[src/rtl/johnson_seq_counter.sv]
// Johnson (twisted-ring) counter, 2*WIDTH states: enable, up/down, clear, indexed load, index decode, tc/err flags.
// Latency: count/err update one edge after the inputs are sampled, idx/tc are combinational from count; no backpressure.
module johnson_seq_counter #(
  parameter int               WIDTH   = 3,
  parameter logic [WIDTH-1:0] RST_VAL = '0
) (
  input  logic                           clk,
  input  logic                           rst,
  input  logic                           clr,
  input  logic                           en,
  input  logic                           dir,
  input  logic                           load,
  input  logic [$clog2(2*WIDTH)-1:0]     load_idx,
  output logic [WIDTH-1:0]               count,
  output logic [$clog2(2*WIDTH)-1:0]     idx,
  output logic                           tc,
  output logic                           err
);

  localparam int IDXW   = $clog2(2*WIDTH);
  localparam int SEQLEN = 2*WIDTH;

  // Index i fills ones from the LSB for i<=WIDTH, then clears them from the LSB.
  function automatic logic [WIDTH-1:0] pattern(input int i);
    logic [WIDTH-1:0] p;
    for (int b = 0; b < WIDTH; b++) begin
      p[b] = (i <= WIDTH) ? (b < i) : (b >= i - WIDTH);
    end
    return p;
  endfunction

  logic             legal;
  logic             load_ok;
  logic [WIDTH-1:0] nxt_up;
  logic [WIDTH-1:0] nxt_dn;

  always_comb begin
    legal = 1'b0;
    idx   = '0;
    for (int i = 0; i < SEQLEN; i++) begin
      if (count == pattern(i)) begin
        legal = 1'b1;
        idx   = IDXW'(i);
      end
    end
  end

  assign nxt_up  = {count[WIDTH-2:0], ~count[WIDTH-1]};
  assign nxt_dn  = {~count[0], count[WIDTH-1:1]};
  assign load_ok = (int'(load_idx) < SEQLEN);

  assign tc = ~rst & en & ~clr & ~load & legal &
              (dir ? (idx == IDXW'(SEQLEN-1)) : (idx == '0));

  // Illegal-state recovery outranks every control so a corrupted ring never persists.
  always_ff @(posedge clk or posedge rst) begin
    if (rst) begin
      count <= RST_VAL;
      err   <= 1'b0;
    end else if (!legal) begin
      count <= '0;
      err   <= 1'b1;
    end else if (clr) begin
      count <= '0;
      err   <= 1'b0;
    end else if (load) begin
      if (load_ok) begin
        count <= pattern(int'(load_idx));
        err   <= 1'b0;
      end else begin
        err   <= 1'b1;
      end
    end else if (en) begin
      count <= dir ? nxt_up : nxt_dn;
      err   <= 1'b0;
    end else begin
      err   <= 1'b0;
    end
  end

endmodule
[config.mk]
export PLATFORM = asap7
export DESIGN_NAME = johnson_seq_counter
export DESIGN_NICKNAME = d
export VERILOG_FILES = /design/src/rtl/johnson_seq_counter.sv
export SDC_FILE = /design/constraint.sdc
export NUM_CORES = 1
export LEC_CHECK = 0
export BUFFER_PORTS_ARGS = -buffer_cell BUFx2_ASAP7_75t_R
export CAP_MARGIN = 20
export CORE_AREA = 0.8 0.8 4.9 5.1
export CORNER = TC
export DETAILED_ROUTE_END_ITERATION = 8
export DIE_AREA = 0 0 5.7 5.9
export SETUP_SLACK_MARGIN = 30.0
export SYNTH_ARGS = -nofsm -noshare
export SYNTH_HDL_FRONTEND = slang
export SYNTH_SLANG_ARGS = --single-unit
[constraint.sdc]
# times in ps, capacitances in fF
create_clock -name clk -period 275 [get_ports clk]
set_input_delay 13.75 -clock clk [delete_from_list [all_inputs] [get_ports clk]]
set_output_delay 13.75 -clock clk [all_outputs]
set_load 1 [all_outputs]
==> summary.md, run 1 <==
| Metric | Value |
|---|---|
| Critical Path Start | count[0]$_DFFE_PP0P_ |
| Synth async-reset ratio | 1.00 |
| TNS Setup | 0 ps |
| Most common cell after layout, fill and taps aside | BUFx2 |
| Total routing usage reported by global routing | 0.0460 |
| Synth Instances | 54 |
| Port buffer count | 16 |
| Crit start category | flop |
| Initial Util | 0.375 |
| Leak Pwr | 0.00703 uW |
| Clk_skew | 1.32 ps |
| Status | finished, final reports clean |
| CORE AREA | 16.4 um^2 |
| Yosys top cell area share | 0.246 |
| Avg Vias per Cell | 5.00 |
| WP data required | 261 ps |
| Flops & latches, synth | 4 |
| Worst path cell trace | BUFx6f > INVx8 > OR3x1 > OA211x2 > AND4x2 > BUFx3 |
| CTS tree | done |
| Comb power frac | 0.518 |
| Place WS | 40.6 ps |
| Ant diodes | 0 |
| Die W | 5.70 um |
| Worst-skew pair later-pin latency | 34 ps |
| Clk network pwr share | 0.240 |
| Detailed Place HPWL | 95.1 um |
| Sw Share | 0.351 |
| I/O pin count | 17 |
| Critical path class | flop to output port |
| RSZ-0062 raised after global routing | true |
| Final Wtd Congestion | 0.459 |
| Layout Nets | 91 |
| WP data arrival | 238 ps |
| Final WS setup | 22.9 ps |
| Max VDD drop | 0.00207 V |
| Sequential power share | 0.243 |
| Worst path max stage delay | 64 ps |
| Hold Path Class | input port to async pin |
| Max-slew violation count | 0 |
| Power Density | 8060 nW/um^2 |
| Largest net degree at the start of global routing | 9 |
| Pre-antenna DRT Iters | 1 |
| Hold Vio Cnt, Final | 0 |
| Routed via count | 550 |
| DIE AREA | 33.6 um^2 |
| Total clock buffers created by CTS | 3 |
| Crit end category | output port |
| Synth warn | 1 |
| Total grt overflow | 0 |
| Die H | 5.90 um |
| Synthesized cell area | 6.15 um^2 |
| H-tree depth | 1 |
| Internal Pwr Total | 46.5 uW |
| Post-synth top area cell | DFFASRHQNx1 |
| Routed WL per cell | 1.05 um |
| Sw power | 25.2 uW |
| Commonest cells after routing, fill and taps aside | BUFx2 (19), INVx1 (8), OA211x2 (7) |
| R2r setup slk | 55 ps |
| Slowest-stage cell, CP | DFFASRHQNx1 |
| Max-Cap Viols | 0 |
| Final worst path period share | 0.917 |
| Final worst path period need | 252 ps |
| Post-Route WL | 116 um |
| Sequential share of the synthesized area | 0.246 |
| Synth Flop Type | DFFASRHQNx1 |
| Synth area leaders | DFFASRHQNx1 (25%), OA211x2 (13%), NOR2x1 (7.1%) |
| FMAX | 3970 MHz |
| Syn avg cell area | 0.114 um^2 |
| FP Rows | 15 |
| Detailed router's first-iteration violation count | 0 |
| Distinct cells, synth | 23 |
| Clk buf depth | 2 |
| Share of post-route cells with drive strength above 1 | 0.538 |
| Vias in the first global route | 540 |
| CTS Root Cell | BUFx2 |
| Worst slew pin tran | 51.9 ps |
| Final Setup Violations | 0 |
| Reg clk slew, reported paths | 9 ps |
| Slew HR | 0.838 |
| Crit path max fanout | 5 |
| Reg2reg start | count[1]$_DFFE_PP0P_ |
| Number of remaining DRC errors | 0 |
| Routed Antenna Nets | 0 |
| Power Total | 71.7 uW |
| Clock sinks | 4 |
| Global-route wire length before repair | 205 um |
| Area Overhead vs Synth | 44.5% |
==> worst paths after layout <==
kind,endpoint,cells past startpoint
max,tc,6
min,count[0]$_DFFE_PP0P_,3
max reg2reg,count[0]$_DFFE_PP0P_,5
min reg2reg,count[2]$_DFFE_PP0P_,2
max in group asynchronous,count[2]$_DFFE_PP0P_,3
min in group clk,err$_DFF_PP0_,3
==> power by group through the flow <==
stage	registers [uW]	logic [uW]	clock network [uW]
after floorplan	17.0	26.2	0
after global placement	19.0	32.2	0
after detailed placement	19.0	32.1	0
after CTS	17.4	37.3	17.2
after global routing	17.6	39.2	18.0
final	17.4	37.1	17.2
==> final cells by class <==
class	count	area (um^2)
well taps	30	0.875
repair buffers	23	1.84
inverters	10	0.583
multi-input cells	36	3.69
tie cells	4	0.175
flip-flops and latches	4	1.52
fillers	103	7.51
clock buffers	3	0.219
==> layer usage <==
metal  vias to the layer above  GRT usage  wire (um)
M3                          27     0.0966         56
M1                         228          -          -
M2                         283     0.0957         47
M4                          12    0.00862          6
M5                           0     0.0223          5
M6                           0          0          0
M7                           -          0          0
==> per-stage QoR <==
stage	cell area [um^2]	cells	utilization	hold WS, ps
3_5_place_dp	8.18	102	0.499	21.3
4_1_cts	8.89	110	0.542	3.23
5_1_grt	8.89	110	0.542	5.39
6_report	8.89	110	0.542	2.84
3_3_place_gp	8.18	102	0.499	21.8
2_1_floorplan	6.28	57	-	2.36
==> Yosys cell counts, types with 2 or more instances <==
library cell	number
AND2x2	3
AND3x1	2
AO21x1	2
AOI21x1	2
BUFx3	2
DFFASRHQNx1	4
INVx1	8
NAND2x1	3
NOR2x1	5
OA211x2	7
OAI21x1	2
OR3x1	3
==> flip-flops by register name, indices dropped and copies added, names as in the netlist <==
register / flops
err: 1
count: 3
==> critical path, delay by kind of cell (launching register included) <==
kind | cells | cell delay, ps
flops | 1 | 64
buf+inv | 3 | 50
simple gates | 2 | 49
compound gates | 1 | 41
==> logic make-up after synthesis <==
family                    after synthesis  share of synthesized area
AOI/OAI and AO/OA                      14                      0.254
and+or+nand+nor                        20                      0.294
other                                   1                    0.00711
xor gates and xnor gates                2                     0.0521
DFF                                     4                      0.246
buffers and inverters                  13                      0.147
==> what timing repair did <==
action | in CTS | in global routing
hold buffers | 1 | 0
resized for setup | 1 | 0
endpoints found under the setup margin | 1 | 1
hold endpoints to repair | 4 | 0
setup buffers | 4 | 0
pin swaps | 2 | 1
(Power assumes the default switching activity.)
==> run 2, diff against run 1 <==
- BUFFER_PORTS_ARGS: -buffer_cell BUFx2_ASAP7_75t_R -> unset
- DONT_BUFFER_PORTS: unset -> 1
==> summary.md, run 2 (synthesized netlist as in run 1, its figures left out) <==
| Metric | Value |
|---|---|
| Crit end category | output port |
| CTS tree | done |
| Most common cell after layout, fill and taps aside | INVx1 |
| Routed via count | 499 (-9.3%) |
| Global-route wire length before repair | 192 um (-6.3%) |
| Max-slew violation count | 0 (unchanged) |
| Critical Path Start | count[0]$_DFFE_PP0P_ |
| Post-Route WL | 121 um (+4.3%) |
| Vias in the first global route | 488 (-9.6%) |
| FP Rows | 15 (unchanged) |
| Failing checks | hold timing |
| Layout Nets | 78 (-14%) |
| Routed WL per cell | 1.25 um (+18%) |
| Initial Util | 0.375 (unchanged) |
| Routed Antenna Nets | 0 (unchanged) |
| RSZ-0062 raised after global routing | false |
| Critical path class | flop to output port |
| Number of flip-flops in the largest register | 3 (unchanged) |
| Largest net degree at the start of global routing | 9 (unchanged) |
| Clk_skew | 1.81 ps (+0.489 ps) |
| Ant diodes | 0 (unchanged) |
| Crit start category | flop |
| CTS-repair resized insts | 0 (-1) |
| Power Density | 8310 nW/um^2 (+3.1%) |
| Reg2reg start | count[2]$_DFFE_PP0P_ |
| Hold Vio Cnt, Final | 2 (+2) |
| I/O pin count | 17 (unchanged) |
| DIE AREA | 33.6 um^2 (unchanged) |
| TNS Setup | 0 ps (unchanged) |
| Power Total | 65.9 uW (-8.1%) |
| Final Wtd Congestion | 0.458 (-0.24%) |
| Crit path max fanout | 6 (+1) |
| CTS Root Cell | BUFx2 |
| Hold Path Class | input port to async pin |
| Total clock buffers created by CTS | 3 (unchanged) |
| Commonest cells after routing, fill and taps aside | INVx1 (8), OA211x2 (7), BUFx2 (7) |
| Pre-antenna DRT Iters | 3 (+2) |
| Clk buf depth | 2 (unchanged) |
| WL M2 | 44 um (-6.4%) |
| H-tree depth | 1 (unchanged) |
| Die W | 5.70 um (unchanged) |
| Detailed Place HPWL | 92.2 um (-3.0%) |
| Final instance area | 7.93 um^2 (-11%) |
| Number of remaining DRC errors | 0 (unchanged) |
| Total routing usage reported by global routing | 0.0471 (+0.00105) |
| Multi-input logic area | 3.69 um^2 (unchanged) |
| Final worst path period need | 237 ps (-15.3 ps) |
| Routed wl M4 | 12 um (+100%) |
| FMAX | 4220 MHz (+6.4%) |
| Worst-skew pair later-pin latency | 35 ps (about the same) |
| Slew HR | 0.854 (+0.0167) |
| Register area | 1.52 um^2 (unchanged) |
| Detailed router's first-iteration violation count | 3 (+3) |
| Most flop-heavy register | count |
| Final worst path period share | 0.861 (-0.0555) |
| Avg Vias per Cell | 5.14 (+2.9%) |
| Final hold slack | -0.433 ps (-3.27 ps) |
| Final Non-Filler Cells | 97 (-12%) |
| Area Overhead vs Synth | 28.9% |
| Die H | 5.90 um (unchanged) |
| Max-Cap Viols | 0 (unchanged) |
| # fillers | 111 (+7.8%) |
| Clock sinks | 4 (unchanged) |
| Status | complete, but fails checks |
| Total grt overflow | 0 (unchanged) |
| Final Setup Violations | 0 (unchanged) |
| Share of post-route cells with drive strength above 1 | 0.448 (-0.0897) |
| M3 WL | 53 um (-5.4%) |
| Worst slew pin tran | 46.6 ps (-5.34 ps) |
| Post-placement cell count | 85 (-17%) |
| Placed instance area | 6.93 um^2 (-15%) |
| WP data arrival | 223 ps (-15 ps) |
| Max VDD drop | 0.00223 V (+7.9%) |
| Largest registers | count (3), err (1) |
| Reg clk slew, reported paths | 10 ps (about the same) |
| WP data required | 261 ps (about the same) |
| Leak Pwr | 0.00587 uW (-16%) |
| CORE AREA | 16.4 um^2 (unchanged) |
| Port buffer count | 0 (-16) |
## run 2: metal layers
metal	share of wire	vias up	global-route usage
M6	0	0	0
M4	0.099	11	0.0172
M5	0.091	0	0.0460
M3	0.44	30	0.0848
M7	0	-	0
M2	0.36	256	0.0866
M1	-	202	-
## run 2: what timing repair did
action                     4_1_cts  5_1_grt
hold endpoints to repair         4        1
pin swaps                        0        3
setup buffers                    4        1
setup endpoints to repair        1        1
hold buffers                     2        2
## run 2: through the flow
step	utilization	setup WS [ps]	hold slack [ps]
finish	0.484	38.2	-0.433
global route	0.484	30.3	0.916
CTS	0.469	33.9	0.104
detailed placement	0.422	43.3	5.40
global placement	0.422	44.1	5.12
floorplan	-	58.2	2.36
## run 2: final cells by class
class                      instances  share of cell area
sequential                         4               0.191
multi-input combinational         36               0.465
timing repair buffer              10               0.110
clock buffer                       3              0.0276
inverter                          10              0.0735
tie                                4              0.0221
tap                               30               0.110
## run 2: where the power goes
part           internal [uW]  switching [uW]
combinational           16.5            14.5
clock                   11.0            6.98
sequential              15.2            1.77
total                   42.6            23.3
## run 2: path summary, 6_finish.rpt
kind / endpoint / depth (start not counted) / slack [ps]
worst min-delay path: count[1]$_DFFE_PP0P_ / 3 / -0.4
worst max register to register: count[0]$_DFFE_PP0P_ / 5 / 49
worst min register to register: count[2]$_DFFE_PP0P_ / 2 / 99
max in group asynchronous: count[2]$_DFFE_PP0P_ / 3 / 258
min in group clk: count[1]$_DFFE_PP0P_ / 3 / 17
worst max-delay path: tc / 5 / 38
## run 2: worst max-delay path, stage by stage, from the launching register on
cell,delay (ps)
DFFASRHQNx1,57
BUFx6f,24
INVx8,9
OR3x1,33
OA211x2,42
AND4x2,22
==> run 3, diff against run 2 <==
- RECOVER_POWER: unset -> 50
==> summary.md, run 3 (synthesized netlist as in run 1, its figures left out) <==
| Metric | Value |
|---|---|
| Status | complete, but fails checks |
| Failing checks | hold timing |
| Worst-skew pair later-pin latency | 35 ps (about the same) |
| Worst Reg-to-Reg Cells | 5 (unchanged) |
| FP Rows | 15 (unchanged) |
| Most flop-heavy register | count |
| Avg Vias per Cell | 5.11 (-0.60%) |
| H-tree depth | 1 (unchanged) |
| Reg2reg start | count[0]$_DFFE_PP0P_ |
| CORE AREA | 16.4 um^2 (unchanged) |
| Number of flip-flops in the largest register | 3 (unchanged) |
| Total grt overflow | 0 (unchanged) |
| Final worst path period share | 0.892 (+0.0309) |
| Most common cell after layout, fill and taps aside | INVx1 |
| Leak Pwr | 0.00558 uW (-5.0%) |
| Crit path max fanout | 6 (unchanged) |
| Port buffer count | 0 (unchanged) |
| Clock sinks | 4 (unchanged) |
| CP endpoint | tc |
| Reg-to-Reg End | count[2]$_DFFE_PP0P_ |
| Largest registers | count (3), err (1) |
| RSZ-0062 raised after global routing | false |
| WP data arrival | 232 ps (+8 ps) |
| Power Density | 8270 nW/um^2 (-0.47%) |
| Largest net degree at the start of global routing | 9 (unchanged) |
| Max VDD drop | 0.00220 V (-1.3%) |
| Worst path cell trace | BUFx2 > INVx8 > OR3x1 > OA211x2 > AND4x2 |
| Slowest-stage cell, CP | DFFASRHQNx1 |
| I/O pin count | 17 (unchanged) |
| WP data required | 261 ps (about the same) |
| Routed Antenna Nets | 0 (unchanged) |
| Pre-antenna DRT Iters | 3 (unchanged) |
| Vias in the first global route | 488 (unchanged) |
| Final Util | 0.476 (-0.00711) |
| Die W | 5.70 um (unchanged) |
| Total clock buffers created by CTS | 3 (unchanged) |
| Ant diodes | 0 (unchanged) |
| Routed WL per cell | 1.25 um (unchanged) |
| Slew HR | 0.822 (-0.0322) |
| Crit start category | flop |
| Detailed router's first-iteration violation count | 3 (unchanged) |
| R2r setup slk | 53 ps (+4 ps) |
| Clk buf depth | 2 (unchanged) |
| Area Overhead vs Synth | 27.0% |
| Final Wtd Congestion | 0.458 (unchanged) |
| CTS tree | done |
| Hold Path Class | input port to async pin |
| Max-Cap Viols | 0 (unchanged) |
| Die H | 5.90 um (unchanged) |
| Routed via count | 496 (-0.60%) |
| Final hold slack | -0.433 ps (+0.000264 ps) |
| CTS Root Cell | BUFx2 |
| Total routing usage reported by global routing | 0.0471 (unchanged) |
| Critical Path Start | count[0]$_DFFE_PP0P_ |
| Max-slew violation count | 0 (unchanged) |
| Worst path max stage delay | 52 ps (-5 ps) |
| Hold Vio Cnt, Final | 2 (unchanged) |
| Global-route wire length before repair | 192 um (unchanged) |
| Final Setup Violations | 0 (unchanged) |
| Crit end category | output port |
| DIE AREA | 33.6 um^2 (unchanged) |
| Initial Util | 0.375 (unchanged) |
| Number of remaining DRC errors | 0 (unchanged) |
| Share of post-route cells with drive strength above 1 | 0.433 (-0.0149) |
| Clk_skew | 1.81 ps (unchanged) |
| CTS-repair resized insts | 0 (unchanged) |
| FMAX | 4080 MHz (-3.5%) |
| Final worst path period need | 245 ps (+8.49 ps) |
| Commonest cells after routing, fill and taps aside | INVx1 (9), BUFx2 (8), OA211x2 (7) |
| Detailed Place HPWL | 92.2 um (unchanged) |
| Reg clk slew, reported paths | 10 ps (about the same) |
| Critical path class | flop to output port |
| Layout Nets | 78 (unchanged) |
| TNS Setup | 0 ps (unchanged) |
| Worst slew pin tran | 56.9 ps (+10.3 ps) |
| Post-Route WL | 121 um (unchanged) |
-- run 3: changes by cell type in the layout (fill, tap and decap cells not counted) --
cell	change
BUFx2	+1
BUFx6f	-1
INVx1	+1
INVx4	-1
-- run 3: stage by stage --
step / instances / hold slack [ps] / setup WS, ps / power [uW] / area, um^2
floorplan: 57 / 2.36 / 58.2 / 43.2 / 6.28
global placement: 85 / 5.12 / 44.1 / 43.4 / 6.93
detailed placement: 85 / 5.40 / 43.3 / 43.3 / 6.93
CTS: 94 / 0.104 / 33.9 / 65.0 / 7.70
global route: 97 / 0.916 / 20.6 / 67.8 / 7.81
finish: 97 / -0.433 / 29.7 / 64.6 / 7.81
-- run 3: area by class of cell --
class | instances | area [um^2]
tap | 30 | 0.875
inverter | 10 | 0.539
fill | 112 | 8.59
timing repair buffer | 10 | 0.802
tie | 4 | 0.175
multi-input combinational | 36 | 3.69
clock buffer | 3 | 0.219
sequential | 4 | 1.52
-- run 3: layer usage --
metal / track usage / routed length [um] / up-vias
M6: 0 / 0 / 0
M1: - / - / 202
M7: 0 / 0 / -
M2: 0.0866 / 44 / 253
M4: 0.0172 / 12 / 11
M5: 0.0460 / 11 / 0
M3: 0.0848 / 53 / 30
-- run 3: timing repair --
item | CTS | global route
pin swaps | 0 | 3
hold endpoints to repair | 4 | 1
hold buffers | 2 | 2
setup buffers | 4 | 1
endpoints found under the setup margin | 1 | 1
-- run 3: power breakdown --
group | switching [uW] | total, uW | internal, uW | leakage (uW)
logic | 14.5 | 30.2 | 15.7 | 0.00474
clock network | 6.98 | 17.9 | 11.0 | 0.000205
registers | 1.30 | 16.5 | 15.2 | 0.000632
total | 22.8 | 64.6 | 41.8 | 0.00558
-- run 3: worst min path at each step --
stage / end / slack, ps
6_report: count[1]$_DFFE_PP0P_ / -0.4
5_1_grt: count[1]$_DFFE_PP0P_ / 0.9
4_1_cts: err$_DFF_PP0_ / 0.1
3_5_place_dp: err$_DFF_PP0_ / 5
3_3_place_gp: err$_DFF_PP0_ / 5
2_1_floorplan: count[0]$_DFFE_PP0P_ / 2
-- run 3: critical path: cells and delay by family (launching register included) --
family,cells,cell delay (ps)
compound gates,1,42
buf+inv,2,45
flops,1,52
simple gates,2,56
